--- src/rtl/edge_tick_timer.sv ---
// Purpose: synchronise div_clk, emit one tick per rising edge, count ticks down from load_value.
// Latency: tick is high 3 inclk edges after div_clk is first sampled high; FSM outputs are registered.
// Backpressure: none; start is taken only in IDLE and stop only in RUN, other requests are dropped.
module edge_tick_timer (
    input  logic        inclk,
    input  logic        reset,
    input  logic        div_clk,
    input  logic        start,
    input  logic        stop,
    input  logic [15:0] load_value,
    output logic        tick,
    output logic        busy,
    output logic        done,
    output logic [15:0] count
);

    typedef enum logic [1:0] {
        IDLE = 2'd0,
        RUN  = 2'd1,
        DONE = 2'd2
    } state_t;

    state_t      state_q, state_d;
    logic [15:0] count_q, count_d;
    logic        busy_q, done_q;

    logic        sync1_q, sync2_q;
    // prev_q is the last trusted sync2 value; it is forced high until sync2
    // carries a real post-reset sample, so a level that is already high at
    // reset release is never mistaken for a rising edge.
    logic        prev_q;
    logic        vld1_q, vld2_q;
    logic        tick_q;
    logic        tick_d;

    assign tick_d = vld2_q & sync2_q & ~prev_q;

    // Synchroniser, sample-validity pipeline and registered edge detector.
    always_ff @(posedge inclk) begin
        if (reset) begin
            sync1_q <= 1'b0;
            sync2_q <= 1'b0;
            vld1_q  <= 1'b0;
            vld2_q  <= 1'b0;
            prev_q  <= 1'b1;
            tick_q  <= 1'b0;
        end else begin
            sync1_q <= div_clk;
            sync2_q <= sync1_q;
            vld1_q  <= 1'b1;
            vld2_q  <= vld1_q;
            prev_q  <= vld2_q ? sync2_q : 1'b1;
            tick_q  <= tick_d;
        end
    end

    // FSM state, count and registered status outputs.
    always_ff @(posedge inclk) begin
        if (reset) begin
            state_q <= IDLE;
            count_q <= 16'd0;
            busy_q  <= 1'b0;
            done_q  <= 1'b0;
        end else begin
            state_q <= state_d;
            count_q <= count_d;
            busy_q  <= (state_d == RUN);
            done_q  <= (state_d == DONE);
        end
    end

    // Next-state and count update; the counted tick is the registered one.
    always_comb begin
        state_d = state_q;
        count_d = count_q;
        case (state_q)
            IDLE: begin
                if (start) begin
                    if (load_value != 16'd0) begin
                        count_d = load_value;
                        state_d = RUN;
                    end else begin
                        count_d = 16'd0;
                        state_d = DONE;
                    end
                end
            end
            RUN: begin
                if (stop) begin
                    state_d = IDLE;
                end else if (tick_q && (count_q != 16'd0)) begin
                    count_d = count_q - 16'd1;
                    if (count_q == 16'd1) begin
                        state_d = DONE;
                    end
                end
            end
            DONE: begin
                state_d = IDLE;
            end
            default: begin
                state_d = IDLE;
            end
        endcase
    end

    assign tick  = tick_q;
    assign busy  = busy_q;
    assign done  = done_q;
    assign count = count_q;

endmodule

--- config.mk ---
export PLATFORM = ihp-sg13g2
export DESIGN_NAME = edge_tick_timer
export DESIGN_NICKNAME = d
export VERILOG_FILES = /design/src/rtl/edge_tick_timer.sv
export SDC_FILE = /design/constraint.sdc
export NUM_CORES = 1
export LEC_CHECK = 0
export BUFFER_PORTS_ARGS = -buffer_cell sg13g2_buf_4
export CORE_MARGIN = 20
export CORE_UTILIZATION = 54
export DETAILED_ROUTE_END_ITERATION = 12
export PLACE_DENSITY = 0.77
export SYNTH_ARGS = -nofsm -noshare
export SYNTH_HDL_FRONTEND = slang
export SYNTH_SLANG_ARGS = --single-unit
--- constraint.sdc ---
create_clock -name inclk -period 1.65 [get_ports inclk]
set_input_delay 0.2475 -clock inclk [delete_from_list [all_inputs] [get_ports inclk]]
set_output_delay 0.2475 -clock inclk [all_outputs]
set_load 0.01 [all_outputs]
==> results of run 1 <==
Yosys cell counts (all sizes together):
cell,n,area share [%]
a21o,14,6.5
a21oi,19,6.7
a221oi,1,0.53
a22oi,2,0.79
and2,10,3.3
and3,1,0.46
and4,1,0.53
buf,9,4.6
dfrbpq,24,43
inv,13,2.6
mux2,2,1.3
nand2,23,6.1
nand2b,6,2.0
nand3,4,1.3
nand3b,2,0.92
nand4,5,2.0
nor2,5,1.3
nor2b,8,2.6
nor3,7,2.3
nor4,8,4.0
o21ai,20,6.6
or2,1,0.33
or3,1,0.46
tiehi,1,0.26
worst min path at each step:
| stage | startpoint | endpoint | slack [ns] | depth (start not counted) |
|---|---|---|---|---|
| final | reset | count[4]$_SDFFE_PP0P_ | 0.20 | 2 |
| after global placement | vld1_q$_DFF_P_ | vld2_q$_SDFF_PP0_ | 0.25 | 1 |
| after floorplan | sync1_q$_SDFF_PP0_ | sync2_q$_SDFF_PP0_ | 0.25 | 1 |
| after global routing | reset | count[4]$_SDFFE_PP0P_ | 0.19 | 2 |
| after detailed placement | vld1_q$_DFF_P_ | vld2_q$_SDFF_PP0_ | 0.25 | 1 |
| after CTS | reset | count[4]$_SDFFE_PP0P_ | 0.19 | 2 |
logic make-up (layout without fill, tap and decap cells):
group	count (synthesis)	after routing	synth area share, %
flops	24	24	42.7
buf+inv	22	75	7.18
other cells	1	24	0.264
simple gates	82	82	27.5
mux	2	2	1.32
compound gates	56	56	21.0
per-layer routing:
layer / wire [um] / global-route usage [%] / vias up
Metal4: 175 / 0.0393 / 2
Metal1: - / - / 801
Metal5: 12 / 0 / -
Metal2: 3050 / 17.7 / 657
Metal3: 2700 / 11.3 / 35
worst max-delay path, stage by stage, from the launching register on:
cell	delay [ns]
dfrbpq_1	0.20
nor4_1	0.27
and4_1	0.26
a22oi_1	0.08
buf_1	0.15
buf_1	0.14
a21o_1	0.12
a21oi_1	0.07
through the flow:
step                      setup WS, ns  hold WS, ns  cell area [sq um]  total power [mW]
after global placement           0.299        0.248               3490              1.17
after detailed placement         0.245        0.251               3490              1.18
after CTS                        0.224        0.194               3560              1.41
after floorplan                  0.352        0.246               2920              1.06
final                            0.210        0.198               3560              1.40
after global routing            0.0991        0.187               3560              1.47
sequential cells by signal (all words and copies together) (netlist names):
register	flops
vld1_q	1
sync2_q	1
state_q	1
tick	1
count	16
prev_q	1
sync1_q	1
vld2_q	1
busy	1
where the power goes:
part,switching (mW),internal (mW)
clock,0.120,0.112
sequential,0.0301,0.834
combinational,0.164,0.143
layout make-up:
cell class / instances / area [sq um]
clock buffer: 5 / 72.6
inverter: 13 / 70.8
tie: 24 / 174
multi-input combinational: 140 / 1370
fill: 243 / 1270
sequential: 24 / 1180
timing repair buffer: 57 / 697
==> results.py, run 1 <==
metrics = {
    "setup_path": {
        "worstSetupEndpointType": "flop",
        "crit_type": "reg2reg",
        "timing.rr.end": "count[8]$_SDFFE_PP0P_",
        "crit_path_start_kind": "flop",
        "path_max_fanout": 8,
        "r2r_setup_slack_ns": 0.21,
        "r2r_cells": 7,
        "crit_start": "count[4]$_SDFFE_PP0P_",
        "r2r_start": "count[4]$_SDFFE_PP0P_",
        "crit_end": "count[8]$_SDFFE_PP0P_",
        "required_ns": 1.71,
        "cp.arrival_ns": 1.50,
    },
    "route": {
        "finalWirelength_mm": 5.93,
        "drc": 0,
        "vias": 1495,
        "wl_per_cell_um": 22.6,
        "vias_per_cell": 5.68,
        "firstDrtPassIters": 4,
        "ant_nets": 0,
        "drt_iter0_markers": 104,
    },
    "pwr": {
        "ir_drop_mv": 5.20,
        "power.density_nw_per_um2": 394,
        "leakagePower_nw": 100,
    },
    "clock_tree": {
        "cts_setup_buffers": 0,
        "cts_inserted_buffers": 5,
        "cts_tree": "done",
        "htree_levels": 2,
        "clock_path_buffers": 2,
        "clk_latency_ns": 0.19,
        "root_buffer": "buf_4",
        "cts_resized": 0,
        "clock_sinks": 24,
        "postCtsHoldBufs": 0,
        "path_clk_slew_ns": 0.04,
    },
    "floorplan": {
        "io-pin-count": 40,
        "die_x_um": 111,
        "start_util_pct": 57.0,
        "die_area_sq_um": 12400,
        "rows": 18,
        "core_area_sq_um": 4830,
        "die_h_um": 111,
        "tapCellCount": 0,
    },
    "synth": {
        "synth_seq_area_share_pct": 42.7,
        "synth_cell_type_count": 29,
        "ys_ff_latch": 24,
        "syn-cell-area_sq_um": 2750,
        "syn-instance-count": 187,
        "ys_warn_count": 1,
        "avgSynthCellArea_sq_um": 14.7,
    },
    "grt": {
        "antenna_found_initial": 0,
        "grt_remaining_overflow": 0,
        "grt_usage_pct": 7.03,
        "first_global_vias": 1557,
        "grt_pass1_wl_mm": 9.68,
        "grt_max_degree": 9,
    },
    "sta": {
        "slew_headroom_pct": 89.3,
        "finalClockSkew_ns": 0.00505,
        "slew_viol_final": 0,
        "drv_fanout": 0,
        "min_period_over_period_pct": 87.3,
        "hold_violations": 0,
        "setup_viol": 0,
        "fin_setup_tns_ns": 0,
        "rsz0062_at_grt": "false",
        "min_period_ns": 1.44,
        "fmax_mhz": 694,
        "worst_pin_slew_ns": 0.268,
    },
    "cells_and_area": {
        "syn_to_final_growth_pct": 29.4,
        "drive_above_1_share_pct": 18.3,
        "layout_common_cells": "buf_4 (44), dfrbpq_1 (24), tiehi (24), nand2_1 (23), o21ai_1 (20)",
        "fin_util_pct": 73.7,
        "fin_nets": 286,
        "insertedDiodeCount": 0,
        "fin_cells": 263,
        "final_common_cell": "buf_4",
    },
    "placement": {
        "dp.cells": 258,
        "portBuffers": 39,
        "place_congestion": 0.530,
        "dp_hpwl_mm": 4.90,
    },
    "job": {
        "cap_violations": 0,
    },
    "hold_path": {
        "hp-class": "in2reg",
    },
    "status": {
        "status": "completed",
    },
}
(Power assumes the default switching activity.)
==> inputs of run 2 (changes only) <==
==> config.mk (replaced) <==
export PLATFORM = ihp-sg13g2
export DESIGN_NAME = edge_tick_timer
export DESIGN_NICKNAME = d
export VERILOG_FILES = /design/src/rtl/edge_tick_timer.sv
export SDC_FILE = /design/constraint.sdc
export NUM_CORES = 1
export LEC_CHECK = 0
export CORE_MARGIN = 20
export CORE_UTILIZATION = 58
export DETAILED_ROUTE_END_ITERATION = 12
export DONT_BUFFER_PORTS = 1
export PLACE_DENSITY = 0.72
export SYNTH_ARGS = -nofsm -noshare
export SYNTH_HDL_FRONTEND = slang
export SYNTH_SLANG_ARGS = --single-unit
==> run 2 against run 1 <==
  * Sequential cell count is the same
  * Clock skew increased by 0.0052 ns
  * Fmax fell by 2.6%
  * Routed wire length down 7.5%
  * Global-route usage shrank 0.49 points
  * Final cell count is 16% lower
  * Critical path type unchanged
  * Largest power group unchanged
==> results.py, run 2 (synthesis results as in run 1) <==
metrics = {
    "status": {
        "status": "completed",
    },
    "sta": {
        "hold_ws_ns": 0.0924,
        "rsz0062_at_grt": "false",
        "drv_fanout": 0,
        "fmax_mhz": 677,
        "min_period_over_period_pct": 89.6,
        "slew_headroom_pct": 89.8,
        "setup_viol": 0,
        "finalClockSkew_ns": 0.0102,
        "hold_violations": 0,
        "fin_setup_tns_ns": 0,
        "min_period_ns": 1.48,
        "slew_viol_final": 0,
        "worst_pin_slew_ns": 0.256,
    },
    "setup_path": {
        "r2r_cells": 7,
        "path_delay_family": "simple AND/OR/NAND/NOR gates",
        "cp.arrival_ns": 1.58,
        "critPathMaxStageDelay_ns": 0.25,
        "path_max_fanout": 7,
        "worst-path-buf-inv": 2,
        "timing.rr.end": "count[12]$_SDFFE_PP0P_",
        "crit_path_cell_trace": "nor4_2 > and4_1 > a22oi_1 > buf_2 > buf_1 > and3_1 > a21o_1",
        "crit_path_start_kind": "flop",
        "r2r_setup_slack_ns": 0.17,
        "worstSetupEndpointType": "flop",
        "crit_type": "reg2reg",
        "required_ns": 1.75,
        "cp_num_cells": 7,
        "r2r_start": "count[4]$_SDFFE_PP0P_",
        "cpMaxStageDelayCell": "dfrbpq_1",
        "crit_end": "count[12]$_SDFFE_PP0P_",
        "crit_start": "count[4]$_SDFFE_PP0P_",
    },
    "clock_tree": {
        "clock_sinks": 24,
        "clk_latency_ns": 0.20,
        "postCtsHoldBufs": 0,
        "root_buffer": "buf_2",
        "cts_setup_buffers": 0,
        "path_clk_slew_ns": 0.07,
        "cts_inserted_buffers": 5,
        "cts_tree": "done",
        "clock_path_buffers": 2,
        "htree_levels": 2,
    },
    "placement": {
        "portBuffers": 0,
        "dp_hpwl_mm": 4.42,
        "place_congestion": 0.556,
    },
    "floorplan": {
        "tapCellCount": 0,
        "rows": 17,
        "core_area_sq_um": 4410,
        "die_h_um": 109,
        "die_area_sq_um": 11900,
        "die_x_um": 109,
        "io-pin-count": 40,
        "start_util_pct": 62.4,
    },
    "grt": {
        "first_global_vias": 1334,
        "grt_remaining_overflow": 0,
        "antenna_found_initial": 0,
        "grt_pass1_wl_mm": 8.55,
        "grt_use_metal4_pct": 0,
        "metal3_usage_pct": 11.1,
        "grt_usage_pct": 6.54,
        "grt_most_used_layer": "Metal2",
        "grt_max_degree": 25,
        "metal2_usage_pct": 15.6,
    },
    "route": {
        "ant_nets": 0,
        "wl_metal4_um": 196,
        "drc": 0,
        "drt_iter0_markers": 105,
        "vias_per_cell": 6.21,
        "wl_metal3_mm": 2.60,
        "finalWirelength_mm": 5.49,
        "wl_metal2_mm": 2.70,
        "firstDrtPassIters": 4,
        "vias": 1372,
        "wl_per_cell_um": 24.8,
    },
    "cells_and_area": {
        "largest_reg_flops": 16,
        "layout_common_cells": "dfrbpq_1 (24), tiehi (24), nand2_1 (23), o21ai_1 (20), a21oi_1 (17)",
        "fillCellCount": 222,
        "insertedDiodeCount": 0,
        "syn_to_final_growth_pct": 7.77,
        "fin_nets": 244,
        "fin_util_pct": 67.3,
        "drive_above_1_share_pct": 5.43,
    },
    "job": {
        "cap_violations": 0,
    },
    "pwr": {
        "ir_drop_mv": 3.72,
        "power.density_nw_per_um2": 428,
        "leakagePower_nw": 102,
    },
    "hold_path": {
        "hp-class": "in2reg",
    },
}
==> run 2: final cells by class <==
type                    instances  area, sq um  area share [%]
flip-flops and latches         24         1180            39.6
multi-input cells             140         1380            46.6
clock buffers                   5         45.4            1.53
repair buffers                 15          118            3.97
inverters                      13         70.8            2.38
tie cells                      24          174            5.87
==> run 2: worst min-delay path by stage <==
stage                       startpoint                endpoint  cells past startpoint
floorplan           sync1_q$_SDFF_PP0_      sync2_q$_SDFF_PP0_                      1
global placement        vld1_q$_DFF_P_       vld2_q$_SDFF_PP0_                      1
detailed placement      vld1_q$_DFF_P_       vld2_q$_SDFF_PP0_                      1
CTS                              reset   count[2]$_SDFFE_PP0P_                      1
global route                     reset  count[14]$_SDFFE_PP0P_                      1
finish                           reset  count[10]$_SDFFE_PP0P_                      1
==> run 2: where the power goes <==
part / switching, mW / internal (mW)
sequential: 0.0355 / 0.829
clock: 0.114 / 0.0607
combinational: 0.139 / 0.0925
==> run 2: layer usage <==
metal	part of all wire, %	vias to the layer above
Metal3	47	36
Metal1	-	714
Metal4	3.6	0
Metal2	49	622
Metal5	0	-
==> run 2: timing repair <==
action	CTS	global route
setup endpoints to repair	0	2
gates resized for setup	0	1
hold endpoints to repair	0	0
==> run 2: stage by stage <==
| stage | std cells | power [mW] | setup slack, ns | area (sq um) |
|---|---|---|---|---|
| final | 221 | 1.27 | 0.172 | 2970 |
| after detailed placement | 216 | 1.10 | 0.113 | 2910 |
| after global routing | 221 | 1.33 | 0.109 | 2970 |
| after CTS | 221 | 1.27 | 0.0990 | 2960 |
| after floorplan | 210 | 1.06 | 0.352 | 2920 |
| after global placement | 216 | 1.10 | 0.214 | 2910 |
==> inputs of run 3 (changes only) <==
--- a/config.mk
+++ b/config.mk
@@ -6,10 +6,11 @@
 export NUM_CORES = 1
 export LEC_CHECK = 0
 export CORE_MARGIN = 20
-export CORE_UTILIZATION = 58
+export CORE_UTILIZATION = 40
 export DETAILED_ROUTE_END_ITERATION = 12
 export DONT_BUFFER_PORTS = 1
-export PLACE_DENSITY = 0.72
+export PLACE_DENSITY = 0.54
+export REMOVE_ABC_BUFFERS = 1
 export SYNTH_ARGS = -nofsm -noshare
 export SYNTH_HDL_FRONTEND = slang
 export SYNTH_SLANG_ARGS = --single-unit
==> constraint.sdc (replaced) <==
create_clock -name inclk -period 1.3 [get_ports inclk]
set_input_delay 0.195 -clock inclk [delete_from_list [all_inputs] [get_ports inclk]]
set_output_delay 0.195 -clock inclk [all_outputs]
set_load 0.01 [all_outputs]
==> run 3 against run 2 <==
  * Critical path depth is 1 lower
  * Critical path type unchanged
  * Largest power group unchanged
  * Setup slack worse by 0.081 ns
  * First-iteration DRC count shrank 52%
==> results.py, run 3 (synthesis results as in run 1) <==
metrics = {
    "status": {
        "status": "completed",
    },
    "sta": {
        "slew_headroom_pct": 90.4,
        "finalClockSkew_ns": 0.00613,
        "min_period_ns": 1.21,
        "slew_viol_final": 0,
        "min_period_over_period_pct": 93.0,
        "fin_setup_tns_ns": 0,
        "hold_violations": 0,
        "worst_pin_slew_ns": 0.242,
        "fmax_mhz": 827,
        "drv_fanout": 0,
        "hold_ws_ns": 0.0460,
        "setup_viol": 0,
        "fin_ws_ns": 0.0915,
        "rsz0062_at_grt": "false",
    },
    "grt": {
        "grt_remaining_overflow": 0,
        "grt_max_degree": 25,
        "grt_usage_pct": 5.63,
        "antenna_found_initial": 0,
        "grt_pass1_wl_mm": 9.45,
        "first_global_vias": 1427,
    },
    "clock_tree": {
        "cts_tree": "done",
        "path_clk_slew_ns": 0.05,
        "htree_levels": 2,
        "clock_sinks": 24,
        "clk_latency_ns": 0.19,
        "clock_path_buffers": 2,
        "cts_inserted_buffers": 5,
        "root_buffer": "buf_4",
        "postCtsHoldBufs": 0,
    },
    "floorplan": {
        "tapCellCount": 0,
        "die_h_um": 123,
        "die_x_um": 123,
        "core_area_sq_um": 6550,
        "rows": 21,
        "io-pin-count": 40,
        "start_util_pct": 42.0,
        "die_area_sq_um": 15100,
    },
    "cells_and_area": {
        "syn_to_final_growth_pct": 14.6,
        "largest_reg_flops": 16,
        "final_area_sq_um": 3160,
        "fillCellCount": 409,
        "layout_common_cells": "buf_1 (32), dfrbpq_1 (24), tiehi (24), nand2_1 (23), o21ai_1 (20)",
        "fin_nets": 266,
        "final_common_cell": "buf_1",
        "fin_util_pct": 48.1,
        "fin_cells": 243,
        "insertedDiodeCount": 0,
        "drive_above_1_share_pct": 6.17,
    },
    "setup_path": {
        "required_ns": 1.37,
        "critPathMaxStageDelay_ns": 0.20,
        "cpMaxStageDelayCell": "nor4_2",
        "crit_type": "reg2reg",
        "path_delay_family": "simple AND/OR/NAND/NOR gates",
        "crit_path_start_kind": "flop",
        "cp.arrival_ns": 1.28,
        "worst-path-buf-inv": 1,
        "path_max_fanout": 8,
        "worstSetupEndpointType": "flop",
        "crit_path_cell_trace": "nor4_2 > and4_1 > a22oi_1 > buf_2 > a21o_1 > a21oi_1",
    },
    "route": {
        "vias_per_cell": 5.91,
        "finalWirelength_mm": 6.08,
        "drt_iter0_markers": 50,
        "firstDrtPassIters": 4,
        "wl_per_cell_um": 25.0,
        "ant_nets": 0,
        "vias": 1435,
        "drc": 0,
    },
    "placement": {
        "dp_hpwl_mm": 4.94,
        "place_congestion": 0.532,
        "place_area_sq_um": 3060,
        "dp.cells": 237,
        "preCtsSetupSlack_ns": 0.0272,
        "portBuffers": 0,
    },
    "pwr": {
        "power.density_nw_per_um2": 552,
        "finalPower_mw": 1.74,
        "leakagePower_nw": 219,
        "ir_drop_mv": 5.46,
    },
    "hold_path": {
        "hp-class": "in2reg",
    },
    "job": {
        "cap_violations": 0,
    },
}
-- run 3: timing repair --
action | CTS | global route
hold endpoints to repair | 0 | 0
setup buffers | 0 | 1
endpoints found under the setup margin | 0 | 14
resized for setup | 0 | 6
-- run 3: final cells by class --
type / instances / area (sq um) / area share, %
inverter: 13 / 70.8 / 2.24
sequential: 24 / 1180 / 37.3
multi-input combinational: 140 / 1380 / 43.9
tie: 24 / 174 / 5.52
timing repair buffer: 37 / 278 / 8.80
clock buffer: 5 / 72.6 / 2.30
-- run 3: routing by layer --
metal	track usage, %	vias to the layer above	routed length, um
Metal3	9.28	33	2850
Metal4	0	0	154
Metal5	0	-	0
Metal1	-	761	-
Metal2	13.8	641	3080
-- run 3: final timing paths --
kind / startpoint / endpoint / slack, ns / depth (start not counted)
min reg2reg: vld1_q$_DFF_P_ / vld2_q$_SDFF_PP0_ / 0.26 / 1
max: count[9]$_SDFFE_PP0P_ / count[4]$_SDFFE_PP0P_ / 0.09 / 6
min: reset / count[11]$_SDFFE_PP0P_ / 0.05 / 1
max reg2reg: count[9]$_SDFFE_PP0P_ / count[4]$_SDFFE_PP0P_ / 0.09 / 6
-- run 3: report_power, final --
group | switching, mW | internal [mW]
combinational | 0.213 | 0.137
clock | 0.173 | 0.142
sequential | 0.0181 | 1.06
total | 0.404 | 1.34
